### config.mk
export PLATFORM = asap7
export DESIGN_NAME = hazard_ctrl
export DESIGN_NICKNAME = d
export VERILOG_FILES = /design/src/rtl/cpu_types_pkg.sv /design/src/rtl/sat_counter.sv /design/src/rtl/hazard_ctrl.sv
export SDC_FILE = /design/constraint.sdc
export NUM_CORES = 1
export LEC_CHECK = 0
export BUFFER_PORTS_ARGS = -buffer_cell BUFx4_ASAP7_75t_R
export CAP_MARGIN = 20
export CORE_MARGIN = 2
export CORE_UTILIZATION = 34
export CORNER = BC
export DETAILED_ROUTE_END_ITERATION = 16
export GPL_ROUTABILITY_DRIVEN = 0
export PLACE_DENSITY = 0.82
export SLEW_MARGIN = 25
export SYNTH_ARGS = -nofsm -noshare
export SYNTH_HDL_FRONTEND = slang
export SYNTH_SLANG_ARGS = --single-unit
### constraint.sdc
# times in ps, capacitances in fF
create_clock -name CLK -period 160 [get_ports CLK]
set_clock_uncertainty 5 [all_clocks]
set_input_delay 8 -clock CLK [delete_from_list [all_inputs] [get_ports CLK]]
set_output_delay 8 -clock CLK [all_outputs]
set_load 5 [all_outputs]
### src/rtl/cpu_types_pkg.sv
// cpu_types_pkg -- shared CPU types for the pipeline control blocks.
//   REG_W          : register-number width (5 for a 32-entry file)
//   regbits_t      : register-number type
//   hazard_state_t : hazard controller state (RUN, DRAIN, HALT)
package cpu_types_pkg;

  localparam int REG_W = 5;

  typedef logic [REG_W-1:0] regbits_t;

  typedef enum logic [1:0] {
    RUN   = 2'd0,
    DRAIN = 2'd1,
    HALT  = 2'd2
  } hazard_state_t;

endpackage

### src/rtl/sat_counter.sv
// sat_counter -- up counter that sticks at all-ones.
// Ports:
//   clk    in   clock, rising edge
//   rst    in   asynchronous active-high reset to zero
//   enable in   count up by one this cycle (ignored once saturated)
//   clear  in   synchronous clear to zero, wins over enable
//   count  out  CNT_W-bit current count
module sat_counter #(
  parameter int CNT_W = 32
) (
  input  logic             clk,
  input  logic             rst,
  input  logic             enable,
  input  logic             clear,
  output logic [CNT_W-1:0] count
);

  logic [CNT_W-1:0] count_r;

  // Count register: clear first, then saturating increment.
  always_ff @(posedge clk or posedge rst) begin
    if (rst) begin
      count_r <= {CNT_W{1'b0}};
    end else if (clear) begin
      count_r <= {CNT_W{1'b0}};
    end else if (enable && (count_r != {CNT_W{1'b1}})) begin
      count_r <= count_r + {{(CNT_W-1){1'b0}}, 1'b1};
    end else begin
      count_r <= count_r;
    end
  end

  assign count = count_r;

endmodule

### src/rtl/hazard_ctrl.sv
// hazard_ctrl -- pipeline hazard / halt controller for a 5-stage CPU.
// Produces PC and pipeline-register write enables and bubble (flush)
// requests for data waits, taken branches, load-use hazards, instruction
// misses and the halt drain sequence. Outputs are combinational from the
// state register and current inputs.
// Ports:
//   CLK, RST                        clock (rising edge), async active-high reset
//   ihit, dhit                      instruction / data access complete
//   memdREN, memdWEN                MEM-stage data read / write request
//   memPCSrc, memHalt               MEM-stage taken branch / halt
//   exdREN, exwsel, idrs, idrt      EX load + destination, ID sources
//   pcW, ifidW, idexW, exmemW, memwbW   write enables
//   ifidFlush, idexFlush, exmemFlush    bubble on next write
//   halt                            processor halted
//   stallCount, flushCount          perf counters (CNT_W bits)
// Configuration macro: HAZARD_PERF_EN -- when defined, stallCount and
// flushCount are live saturating counters; otherwise they are tied to 0.
module hazard_ctrl
  import cpu_types_pkg::*;
#(
  parameter int CNT_W = 32
) (
  input  logic             CLK,
  input  logic             RST,
  input  logic             ihit,
  input  logic             dhit,
  input  logic             memdREN,
  input  logic             memdWEN,
  input  logic             memPCSrc,
  input  logic             memHalt,
  input  logic             exdREN,
  input  regbits_t         exwsel,
  input  regbits_t         idrs,
  input  regbits_t         idrt,
  output logic             pcW,
  output logic             ifidW,
  output logic             idexW,
  output logic             exmemW,
  output logic             memwbW,
  output logic             ifidFlush,
  output logic             idexFlush,
  output logic             exmemFlush,
  output logic             halt,
  output logic [CNT_W-1:0] stallCount,
  output logic [CNT_W-1:0] flushCount
);

  hazard_state_t state_r;
  hazard_state_t state_next_s;
  logic          data_wait_s;
  logic          load_use_s;

  // A MEM access that has not completed freezes the whole pipe.
  assign data_wait_s = (memdREN || memdWEN) && !dhit;

  // Register 0 is hardwired, so a load "writing" it can never create a hazard.
  assign load_use_s = exdREN && (exwsel != {REG_W{1'b0}}) &&
                      ((exwsel == idrs) || (exwsel == idrt));

  // State register.
  always_ff @(posedge CLK or posedge RST) begin
    if (RST) begin
      state_r <= RUN;
    end else begin
      state_r <= state_next_s;
    end
  end

  // Next-state and output decode, priority order inside RUN.
  always_comb begin
    state_next_s = state_r;
    pcW          = 1'b1;
    ifidW        = 1'b1;
    idexW        = 1'b1;
    exmemW       = 1'b1;
    memwbW       = 1'b1;
    ifidFlush    = 1'b0;
    idexFlush    = 1'b0;
    exmemFlush   = 1'b0;
    halt         = 1'b0;
    case (state_r)
      RUN: begin
        if (memHalt) begin
          // Let the halt retire into WB only, then drain.
          pcW          = 1'b0;
          ifidW        = 1'b0;
          idexW        = 1'b0;
          exmemW       = 1'b0;
          state_next_s = DRAIN;
        end else if (data_wait_s) begin
          pcW    = 1'b0;
          ifidW  = 1'b0;
          idexW  = 1'b0;
          exmemW = 1'b0;
          memwbW = 1'b0;
        end else if (memPCSrc) begin
          // Squash the three younger wrong-path instructions.
          ifidFlush  = 1'b1;
          idexFlush  = 1'b1;
          exmemFlush = 1'b1;
        end else if (load_use_s) begin
          // Hold PC and IF/ID, insert a bubble into EX.
          pcW       = 1'b0;
          ifidW     = 1'b0;
          idexFlush = 1'b1;
        end else if (!ihit) begin
          // Fetch not ready: keep PC, feed a bubble into ID.
          pcW       = 1'b0;
          ifidFlush = 1'b1;
        end else begin
          state_next_s = RUN;
        end
      end
      DRAIN: begin
        pcW          = 1'b0;
        ifidW        = 1'b0;
        idexW        = 1'b0;
        exmemW       = 1'b0;
        memwbW       = 1'b0;
        state_next_s = HALT;
      end
      HALT: begin
        pcW          = 1'b0;
        ifidW        = 1'b0;
        idexW        = 1'b0;
        exmemW       = 1'b0;
        memwbW       = 1'b0;
        halt         = 1'b1;
        state_next_s = HALT;
      end
      default: begin
        pcW          = 1'b0;
        ifidW        = 1'b0;
        idexW        = 1'b0;
        exmemW       = 1'b0;
        memwbW       = 1'b0;
        state_next_s = RUN;
      end
    endcase
  end

`ifdef HAZARD_PERF_EN
  logic stall_en_s;
  logic flush_en_s;

  // Any RUN cycle that holds the PC counts as a stall.
  assign stall_en_s = (state_r == RUN) && !pcW;
  // Branch flush wins only when no halt and no data wait take priority.
  assign flush_en_s = (state_r == RUN) && memPCSrc && !memHalt && !data_wait_s;

  sat_counter #(.CNT_W(CNT_W)) u_stall_cnt (
    .clk    (CLK),
    .rst    (RST),
    .enable (stall_en_s),
    .clear  (1'b0),
    .count  (stallCount)
  );

  sat_counter #(.CNT_W(CNT_W)) u_flush_cnt (
    .clk    (CLK),
    .rst    (RST),
    .enable (flush_en_s),
    .clear  (1'b0),
    .count  (flushCount)
  );
`else
  assign stallCount = {CNT_W{1'b0}};
  assign flushCount = {CNT_W{1'b0}};
`endif

endmodule

After elaboration in Yosys (flattened, before gate mapping) --
Index checks and enable logic that the tools add are counted.
Word-level totals: logic and storage cells 57, output and inout port bits 73, register bits 2, input bits 24
Operators by class: reduce and logical (&&, ||, !) cells 10, eq/ne operators 8, muxes and demuxes 38
Operators with widths (number):
- two-way mux 1 bit | 32
- inequality test 3 bit (second input constant) | 4
- equality test 5 bit | 2
- two-way mux 2 bit | 5
- nonzero test 5 bit | 1
- one-hot mux 2 bit (2 select lines) | 1
- AND reduction 4 bit | 1
- logical AND 1 bit | 3
- equality test 2 x 1 -> 1 bit (second input constant) | 1
- equality test 2 bit (second input constant) | 1
- logical NOT 2 bit | 1
- logical OR 1 bit | 2
- OR reduction 2 bit | 1
- logical NOT 1 bit | 1

Logic depth before layout (Yosys ltp) --
Gate-level depths: netlist of the first run.
depth after elaboration 8, depth in mapped cells 4, gate-level depth less buffers 4

Worst setup path after synthesis of the first run --
No wires, ideal clock.
path kind flip-flop to output port, from register state_r[0], to output ifidFlush, data required time 147.0 ps, setup slack -4.1 ps, cell stages (with the launch flop) 5, data arrival time 151.1 ps, path buffers 1, cells stage by stage DFFASRHQNx1 > AND2x2 > OA211x2 > BUFx2 > OA211x2
Between the ends: cells in the longest elaborated chain, start to end 2
Ends and longest elaborated chain:
- start: declaration | RTL line hazard_ctrl.sv:48 | hazard_state_t state_r;
- start signal: assignment | RTL line hazard_ctrl.sv:65 | state_r <= state_next_s;
- logical NOT 2 bit | RTL line hazard_ctrl.sv:81 | case (state_r)
- two-way mux 1 bit | RTL line hazard_ctrl.sv:81
- end: declaration | RTL line hazard_ctrl.sv:40 | output logic ifidFlush,
No other way between the ends.

Worst setup path in the final report of the first run --
from register state_r[1], to output ifidFlush
Same word-level chain as after synthesis.

==> impl_results.html, run 1 <==
<table>
<tr><th>Metric</th><th>Value</th></tr>
<tr><th colspan="2">Outcome</th></tr>
<tr><td>Status</td><td>finished, violations left</td></tr>
<tr><td>Violated checks</td><td>setup timing</td></tr>
<tr><th colspan="2">Global route</th></tr>
<tr><td>Via count of the first global-routing pass</td><td>between 700 and 800</td></tr>
<tr><td>First-pass GRT wire length</td><td>between 400 and 500 um</td></tr>
<tr><td>Total gr overflow</td><td>0</td></tr>
<tr><td>Maximum number of pins on one net before global-route repair</td><td>8</td></tr>
<tr><td>Global-route usage over all layers</td><td>between 4 and 5%</td></tr>
<tr><th colspan="2">Clocking</th></tr>
<tr><td>Clock-pin slew on the worst setup and hold paths</td><td>5 ps</td></tr>
<tr><td>Clk sinks</td><td>2</td></tr>
<tr><td>Cell chosen for the clock root</td><td>BUFx2_ASAP7_75t_R</td></tr>
<tr><td>TritonCTS Buffers</td><td>3</td></tr>
<tr><td>CTS tree</td><td>built</td></tr>
<tr><td>Clock tree buffer depth</td><td>2</td></tr>
<tr><td>Clock latency at the later pin of the worst-skew pair</td><td>between 20 and 25 ps</td></tr>
<tr><td># H-tree levels</td><td>1</td></tr>
<tr><th colspan="2">Setup path</th></tr>
<tr><td>Register-to-Register Path Depth</td><td>2</td></tr>
<tr><td>Type of destination of the critical path</td><td>output pin</td></tr>
<tr><td>Startpoint type of the worst setup path</td><td>flip-flop</td></tr>
<tr><td>Critical-path maximum fanout</td><td>6</td></tr>
<tr><td>Minimum setup slack among reg-to-reg paths</td><td>roughly 60 ps</td></tr>
<tr><td>Peak per-stage delay on the critical path</td><td>40 ps</td></tr>
<tr><td>CP Class</td><td>flip-flop to output pin</td></tr>
<tr><td>Cell family with the largest share of critical-path delay</td><td>compound AO/OA/AOI/OAI gates</td></tr>
<tr><td>Most used cell along the critical path</td><td>OA211x2_ASAP7_75t_R</td></tr>
<tr><td>R2r endpoint</td><td>state_r[1]$_DFFE_PP0P_</td></tr>
<tr><td>Data arrival time of the critical path</td><td>about 160 ps</td></tr>
<tr><td>Critical path required time</td><td>147 ps</td></tr>
<tr><td>Cells traversed along the worst timing path</td><td>AND2x2 -&gt; OA211x2 -&gt; OA211x2 -&gt; BUFx6f</td></tr>
<tr><td>Crit path max-delay cell type</td><td>DFFASRHQNx1_ASAP7_75t_R</td></tr>
<tr><td>Launching point of the worst reg2reg path</td><td>state_r[1]$_DFFE_PP0P_</td></tr>
<tr><td>Number of buffer and inverter stages on the critical path</td><td>1</td></tr>
<tr><th colspan="2">Floorplanning</th></tr>
<tr><td>Horiz. Die Dim</td><td>between 9 and 10 um</td></tr>
<tr><td>I/O pins</td><td>97</td></tr>
<tr><td>Placement row count</td><td>19</td></tr>
<tr><td>Die height</td><td>about 9.3 um</td></tr>
<tr><td>Starting utilization of the core area</td><td>between 30% and 40%</td></tr>
<tr><td>Core Region</td><td>roughly 27 um^2</td></tr>
<tr><td>Die area</td><td>86.5 um^2</td></tr>
<tr><th colspan="2">Layout</th></tr>
<tr><td>Number of nets in the final layout</td><td>around 170</td></tr>
<tr><td># diodes</td><td>0</td></tr>
<tr><td>Flip-flop count of the largest register after layout</td><td>2</td></tr>
<tr><td>Leading registers by flop count</td><td>state_r: 2 flops</td></tr>
<tr><td>Final Instance Count excl. Fillers</td><td>183</td></tr>
<tr><td>Register with the most flip-flops</td><td>state_r</td></tr>
<tr><td>Fraction of layout instances using a drive strength above 1</td><td>~44%</td></tr>
<tr><td>Number of fillers in the final layout</td><td>approximately 170</td></tr>
<tr><td>Growth of design area from synthesis to finish</td><td>38.3%</td></tr>
<tr><td>Storage cell area</td><td>~0.76 um^2</td></tr>
<tr><td>Footprint of the multi-input gates</td><td>between 3 and 4 um^2</td></tr>
<tr><th colspan="2">Power and ir drop</th></tr>
<tr><td>Maximum ir drop on the vdd rail</td><td>approximately 9.9 mV</td></tr>
<tr><td>Leakage</td><td>roughly 0.0076 uW</td></tr>
<tr><td>Total power density per cell area</td><td>25,100 nW/um^2</td></tr>
<tr><th colspan="2">Placement</th></tr>
<tr><td>Number of input and output port buffers inserted</td><td>32</td></tr>
<tr><td>Post-detail-place hpwl</td><td>approximately 300 um</td></tr>
<tr><td>Total placed cells including tap cells</td><td>roughly 180</td></tr>
<tr><th colspan="2">Detailed routing</th></tr>
<tr><td>Overall via count from detail_route</td><td>just over 700</td></tr>
<tr><td>Remaining number of nets flagged by the antenna check after routing</td><td>0</td></tr>
<tr><td>Remaining routing DRC violations</td><td>0</td></tr>
<tr><td>Total routed wirelength</td><td>between 300 and 400 um</td></tr>
<tr><td>Detailed-router iteration count before antenna repair</td><td>2</td></tr>
<tr><td>Count of routing violations after the opening detailed-route iteration</td><td>1</td></tr>
<tr><td>Average wire per cell in the routed design</td><td>around 1.7 um</td></tr>
<tr><td>Vias per cell</td><td>3.90</td></tr>
<tr><th colspan="2">Synthesis</th></tr>
<tr><td>Mean post-synth cell area</td><td>about 0.09 um^2</td></tr>
<tr><td>Number of instances in the synthesized netlist</td><td>a little over 100</td></tr>
<tr><td>Count of synthesis-stage warnings from yosys</td><td>1</td></tr>
<tr><td>Top_reg_cell synth</td><td>DFFASRHQNx1_ASAP7_75t_R</td></tr>
<tr><td>Sequential share of the synthesized area</td><td>under 10%</td></tr>
<tr><td>Number of unique standard cell types used by synthesis</td><td>17</td></tr>
<tr><td>Synthesized flop and latch total</td><td>2</td></tr>
<tr><td>FFs w/ async S/R, synth</td><td>between 90% and 100%</td></tr>
<tr><td>Post-synthesis instance area</td><td>roughly 9.6 um^2</td></tr>
<tr><th colspan="2">STA</th></tr>
<tr><td>Slew margin rel.</td><td>94.1%</td></tr>
<tr><td>Final worst setup slack</td><td>-12.7 ps</td></tr>
<tr><td>Crit path time final</td><td>173 ps</td></tr>
<tr><td>Count of endpoints failing hold in the final timing report</td><td>0</td></tr>
<tr><td>Achievable frequency</td><td>approximately 5800 MHz</td></tr>
<tr><td>Final-layout setup total negative slack</td><td>-36.4 ps</td></tr>
<tr><td>Post-route fraction of the period consumed by the critical path</td><td>108%</td></tr>
<tr><td>Worst slew pin tran</td><td>18.9 ps</td></tr>
<tr><td>Number of failing setup endpoints in the final timing report</td><td>4</td></tr>
<tr><td>Setup repair after global routing missed its margin</td><td>yes</td></tr>
<tr><td>Max-slew violation total from the final report</td><td>0</td></tr>
<tr><th colspan="2">Job</th></tr>
<tr><td>Maximum Capacitance Violations</td><td>0</td></tr>
<tr><th colspan="2">Worst hold path</th></tr>
<tr><td>Class of the tightest hold or removal check</td><td>input port to async pin</td></tr>
</table>
[layout make-up]
cell class                      instances  share of cell area [%]
Inverter                                4                    1.32
Tie cell                               66                    21.9
Clock buffer                            3                    1.66
Tap cell                               38                    8.39
Sequential cell                         2                    5.74
Timing Repair Buffer                   41                    32.5
Multi-Input combinational cell         29                    28.6
[layout by cell type (no fill, tap or decap), drive strengths merged]
| cell | count |
|---|---|
| INV | 4 |
| OA211 | 3 |
| BUF | 44 |
| DFFASRHQN | 2 |
| OR3 | 1 |
| AND2 | 5 |
| NOR2 | 1 |
| AO211 | 1 |
| NAND2 | 1 |
| TIELO | 64 |
| TIEHI | 2 |
| AND3 | 1 |
| OA21 | 1 |
| AOI21 | 1 |
| OR5 | 3 |
| XOR2 | 11 |
[how the worst max path moves through the flow]
stage | startpoint | to | cells after the start
finish | state_r[1]$_DFFE_PP0P_ | ifidFlush | 4
global route | state_r[1]$_DFFE_PP0P_ | ifidFlush | 4
detailed placement | exwsel[1] | pcW | 6
CTS | state_r[1]$_DFFE_PP0P_ | pcW | 4
floorplan | state_r[0]$_DFFE_PP0P_ | ifidFlush | 4
global placement | exwsel[1] | pcW | 6
[stage by stage]
stage	power, uW	cell area, um^2	util (%)	worst slack, ps	hold WS (ps)
2_1_floorplan	240	12.4	-	1.64	-10.1
3_3_place_gp	278	12.3	45.6	-2.02	8.55
3_5_place_dp	279	12.3	45.6	-2.23	9.07
4_1_cts	322	12.9	48.1	-18.2	6.80
5_1_grt	345	13.2	49.2	-18.4	8.59
6_report	332	13.2	49.2	-12.7	7.39
[repair_timing]
item	4_1_cts	5_1_grt
setup buffers	0	2
resized for setup	10	4
endpoints found under the setup margin	5	7
pin swaps	5	3
hold endpoints to repair	3	0
hold buffers	3	0
[power by group]
group / leakage (uW) / total (uW) / switching, uW / internal [uW]
Clock: 0.000130 / 33.9 / 9.49 / 24.4
Sequential: 0.000227 / 33.7 / 4.08 / 29.6
Combinational: 0.00722 / 264 / 142 / 122
[tightest hold or removal path: stages]
cell and delay (ps):
BUFx2_ASAP7_75t_R 10, BUFx4_ASAP7_75t_R 17, BUFx2_ASAP7_75t_R 13, INVx1_ASAP7_75t_R 7
[synthesized netlist by cell type, types with 2 or more instances]
library cell / count / share of area (%)
AND2x2_ASAP7_75t_R: 5 / 4.6
BUFx2_ASAP7_75t_R: 66 / 50
DFFASRHQNx1_ASAP7_75t_R: 2 / 7.9
INVx1_ASAP7_75t_R: 4 / 1.8
OA211x2_ASAP7_75t_R: 3 / 3.7
OR5x1_ASAP7_75t_R: 3 / 3.7
XOR2x2_ASAP7_75t_R: 10 / 17
[layer usage]
| metal | wire [um] | global-route usage (%) |
|---|---|---|
| M7 | 0 | 0 |
| M6 | 0 | 0 |
| M5 | 41 | 3.28 |
| M4 | 58 | 3.88 |
| M3 | 109 | 6.62 |
| M2 | 91 | 6.39 |
[kinds of logic after synthesis]
family          Yosys count  share of synthesized area, %
simple gates             12                          11.9
flops                     2                          7.94
other cells               2                         0.916
xor+xnor                 11                          18.6
buf+inv                  70                          52.2
compound gates            6                          8.40
No activity file was read; power rests on OpenSTA's default activity.
==> inputs of run 2 (changes only) <==
--- a/config.mk
+++ b/config.mk
@@ -7,10 +7,10 @@
 export LEC_CHECK = 0
-export BUFFER_PORTS_ARGS = -buffer_cell BUFx4_ASAP7_75t_R
 export CAP_MARGIN = 20
-export CORE_MARGIN = 2
-export CORE_UTILIZATION = 34
+export CORE_AREA = 0.5 0.5 4.6 4.8
 export CORNER = BC
 export DETAILED_ROUTE_END_ITERATION = 16
+export DIE_AREA = 0 0 5.1 5.3
+export DONT_BUFFER_PORTS = 1
 export GPL_ROUTABILITY_DRIVEN = 0
-export PLACE_DENSITY = 0.82
+export PLACE_DENSITY = 0.76
 export SLEW_MARGIN = 25
--- a/constraint.sdc
+++ b/constraint.sdc
@@ -5,2 +5,2 @@
 set_output_delay 8 -clock CLK [all_outputs]
-set_load 5 [all_outputs]
+set_load 2 [all_outputs]
==> impl_results.html, run 2 (synthesized netlist as in run 1, its figures left out) <==
<table>
<tr><th>Metric</th><th>Value</th></tr>
<tr><th colspan="2">Outcome</th></tr>
<tr><td>Status</td><td>complete, no violations</td></tr>
<tr><th colspan="2">Placement</th></tr>
<tr><td>Number of input and output port buffers inserted</td><td>0</td></tr>
<tr><td>Post-detail-place hpwl</td><td>between 100 and 150 um</td></tr>
<tr><td>Pre-CTS worst setup slack</td><td>around 17 ps</td></tr>
<tr><td>Total placed cells including tap cells</td><td>approximately 130</td></tr>
<tr><th colspan="2">STA</th></tr>
<tr><td>Count of endpoints failing hold in the final timing report</td><td>0</td></tr>
<tr><td>Number of failing setup endpoints in the final timing report</td><td>0</td></tr>
<tr><td>Setup repair after global routing missed its margin</td><td>yes</td></tr>
<tr><td>Worst slew pin tran</td><td>about 21 ps</td></tr>
<tr><td>Crit path time final</td><td>roughly 160 ps</td></tr>
<tr><td>Post-route fraction of the period consumed by the critical path</td><td>a little over nine tenths</td></tr>
<tr><td>Final hold slack</td><td>roughly 2.2 ps</td></tr>
<tr><td>Achievable frequency</td><td>between 6000 and 7000 MHz</td></tr>
<tr><td>Max-slew violation total from the final report</td><td>0</td></tr>
<tr><td>Final worst setup slack</td><td>roughly 2.5 ps</td></tr>
<tr><td>Slew margin rel.</td><td>93.5%</td></tr>
<tr><th colspan="2">Clocking</th></tr>
<tr><td>Cell chosen for the clock root</td><td>BUFx2_ASAP7_75t_R</td></tr>
<tr><td>Clk sinks</td><td>2</td></tr>
<tr><td>CTS tree</td><td>built</td></tr>
<tr><td># H-tree levels</td><td>1</td></tr>
<tr><td>TritonCTS Buffers</td><td>3</td></tr>
<tr><td>Clock latency at the later pin of the worst-skew pair</td><td>24 ps</td></tr>
<tr><td>Clock tree buffer depth</td><td>2</td></tr>
<tr><td>Post-CTS sizing</td><td>0</td></tr>
<tr><td>Clock-pin slew on the worst setup and hold paths</td><td>between 5 and 6 ps</td></tr>
<tr><th colspan="2">Worst hold path</th></tr>
<tr><td>Hold Path Stages</td><td>3</td></tr>
<tr><td>Worst hold path endpoint</td><td>state_r[0]$_DFFE_PP0P_</td></tr>
<tr><td>Class of the tightest hold or removal check</td><td>input port to flip-flop</td></tr>
<tr><td>Startpoint of the most critical hold path</td><td>memHalt</td></tr>
<tr><th colspan="2">Job</th></tr>
<tr><td>Maximum Capacitance Violations</td><td>0</td></tr>
<tr><th colspan="2">Setup path</th></tr>
<tr><td>Crit path max-delay cell type</td><td>DFFASRHQNx1_ASAP7_75t_R</td></tr>
<tr><td>Critical path required time</td><td>147 ps</td></tr>
<tr><td>Data arrival time of the critical path</td><td>145 ps</td></tr>
<tr><td>Launching point of the worst reg2reg path</td><td>state_r[1]$_DFFE_PP0P_</td></tr>
<tr><td>R2r endpoint</td><td>state_r[0]$_DFFE_PP0P_</td></tr>
<tr><td>Peak per-stage delay on the critical path</td><td>40 ps</td></tr>
<tr><td>Type of destination of the critical path</td><td>output pin</td></tr>
<tr><td>Startpoint type of the worst setup path</td><td>flip-flop</td></tr>
<tr><td>Minimum setup slack among reg-to-reg paths</td><td>52 ps</td></tr>
<tr><td>Critical-path maximum fanout</td><td>6</td></tr>
<tr><td>Cells traversed along the worst timing path</td><td>AND2x2 -&gt; OA211x2 -&gt; OA211x2</td></tr>
<tr><td>Register-to-Register Path Depth</td><td>3</td></tr>
<tr><td>Most used cell along the critical path</td><td>OA211x2_ASAP7_75t_R</td></tr>
<tr><td>CP Class</td><td>flip-flop to output pin</td></tr>
<tr><th colspan="2">Detailed routing</th></tr>
<tr><td>Count of routing violations after the opening detailed-route iteration</td><td>4</td></tr>
<tr><td>Remaining number of nets flagged by the antenna check after routing</td><td>0</td></tr>
<tr><td>Average wire per cell in the routed design</td><td>1.06 um</td></tr>
<tr><td>Total routed wirelength</td><td>151 um</td></tr>
<tr><td>Overall via count from detail_route</td><td>about 610</td></tr>
<tr><td>Detailed-router iteration count before antenna repair</td><td>2</td></tr>
<tr><td>Remaining routing DRC violations</td><td>0</td></tr>
<tr><td>Vias per cell</td><td>4.25</td></tr>
<tr><th colspan="2">Layout</th></tr>
<tr><td>Most common library cell in the layout ignoring fill and taps</td><td>TIELOx1_ASAP7_75t_R</td></tr>
<tr><td>Number of fillers in the final layout</td><td>around 120</td></tr>
<tr><td>Number of nets in the final layout</td><td>139</td></tr>
<tr><td>Flip-flop count of the largest register after layout</td><td>2</td></tr>
<tr><td>Register with the most flip-flops</td><td>state_r</td></tr>
<tr><td>Highest-count cells in the layout ignoring fill and taps</td><td>TIELOx1_ASAP7_75t_R, XOR2x2_ASAP7_75t_R, BUFx2_ASAP7_75t_R</td></tr>
<tr><td>Growth of design area from synthesis to finish</td><td>-2.29%</td></tr>
<tr><td># diodes</td><td>0</td></tr>
<tr><td>Fraction of layout instances using a drive strength above 1</td><td>between 20% and 30%</td></tr>
<tr><td>Leading registers by flop count</td><td>state_r: 2 flops</td></tr>
<tr><td>Final Instance Count excl. Fillers</td><td>143</td></tr>
<tr><td>Layout Utilization</td><td>a little under three fifths</td></tr>
<tr><th colspan="2">Global route</th></tr>
<tr><td>Global-route usage over all layers</td><td>6.59%</td></tr>
<tr><td>Maximum number of pins on one net before global-route repair</td><td>7</td></tr>
<tr><td>Total gr overflow</td><td>0</td></tr>
<tr><td>First-pass GRT wire length</td><td>between 200 and 250 um</td></tr>
<tr><td>Via count of the first global-routing pass</td><td>636</td></tr>
<tr><th colspan="2">Floorplanning</th></tr>
<tr><td>Starting utilization of the core area</td><td>between 50% and 60%</td></tr>
<tr><td>Placement row count</td><td>15</td></tr>
<tr><td>Die height</td><td>approximately 5.3 um</td></tr>
<tr><td>Horiz. Die Dim</td><td>5.10 um</td></tr>
<tr><td>Die area</td><td>about 27 um^2</td></tr>
<tr><td>I/O pins</td><td>97</td></tr>
<tr><td>Core Region</td><td>16.4 um^2</td></tr>
<tr><th colspan="2">Power and ir drop</th></tr>
<tr><td>Share of power burned in registers</td><td>16.9%</td></tr>
<tr><td>Leakage</td><td>0.00420 uW</td></tr>
<tr><td>Total power density per cell area</td><td>~21,000 nW/um^2</td></tr>
<tr><td>Total Power Consumption</td><td>about 200 uW</td></tr>
<tr><td>Switching power</td><td>between 80 and 90 uW</td></tr>
<tr><td>Combinational fraction of design power</td><td>roughly two thirds</td></tr>
<tr><td>Switching power as a share of total power</td><td>between 40 and 50%</td></tr>
<tr><td>Clock share of power</td><td>around 17%</td></tr>
<tr><td>Internal Pwr Total</td><td>approximately 120 uW</td></tr>
<tr><td>Maximum ir drop on the vdd rail</td><td>4.38 mV</td></tr>
</table>
==> run 2: metal layers <==
metal | wire length [um] | global-route usage [%] | share of wire [%] | vias up
M3 | 48 | 10.0 | 32 | 110
M6 | 0 | 0 | 0 | 0
M4 | 38 | 6.02 | 25 | 56
M7 | 0 | 0 | 0 | -
M5 | 36 | 10.6 | 24 | 0
M2 | 28 | 6.95 | 19 | 231
M1 | - | - | - | 211
==> run 2: cell type report <==
| class | count | area (um^2) | area share [%] |
|---|---|---|---|
| Tap cell | 30 | 0.875 | 9.38 |
| Multi-Input combinational cell | 29 | 3.72 | 39.8 |
| Clock buffer | 3 | 0.219 | 2.34 |
| Tie cell | 66 | 2.89 | 30.9 |
| Inverter | 4 | 0.175 | 1.88 |
| Sequential cell | 2 | 0.758 | 8.12 |
| Timing Repair Buffer | 9 | 0.700 | 7.50 |
==> run 2: metrics by stage <==
step	setup TNS, ps	cell area, um^2
2_1_floorplan	0	12.3
3_3_place_gp	0	8.59
3_5_place_dp	0	8.59
4_1_cts	0	9.33
5_1_grt	-1.59	9.33
6_report	0	9.33
==> run 2: repair_timing <==
| action | in CTS | in global routing |
|---|---|---|
| setup buffers | 1 | 0 |
| endpoints found under the setup margin | 2 | 2 |
| endpoints found under the hold margin | 3 | 0 |
| hold buffers | 6 | 0 |
==> run 2: power by group through the flow <==
stage                     Combinational, uW  Sequential [uW]  Clock (uW)
after floorplan                         139             38.4           0
after global routing                    137             34.1        37.5
after global placement                  117             35.9           0
after CTS                               131             33.9        35.3
after detailed placement                118             36.1           0
final                                   132             33.9        34.8
==> run 2: worst max-delay path by stage <==
stage	startpoint	end	slack [ps]	cells past startpoint
2_1_floorplan	state_r[0]$_DFFE_PP0P_	ifidFlush	7	4
3_3_place_gp	state_r[0]$_DFFE_PP0P_	pcW	20	3
3_5_place_dp	state_r[0]$_DFFE_PP0P_	ifidFlush	17	3
4_1_cts	state_r[0]$_DFFE_PP0P_	ifidFlush	2	3
5_1_grt	state_r[0]$_DFFE_PP0P_	pcW	-0.8	3
6_report	state_r[0]$_DFFE_PP0P_	pcW	2	3
==> run 2: worst max-delay path, delay by kind of cell, from the launching register on <==
family	cells	cell delay (ps)
AO/OA/AOI/OAI	2	61
flip-flops	1	40
AND/OR/NAND/NOR	1	19
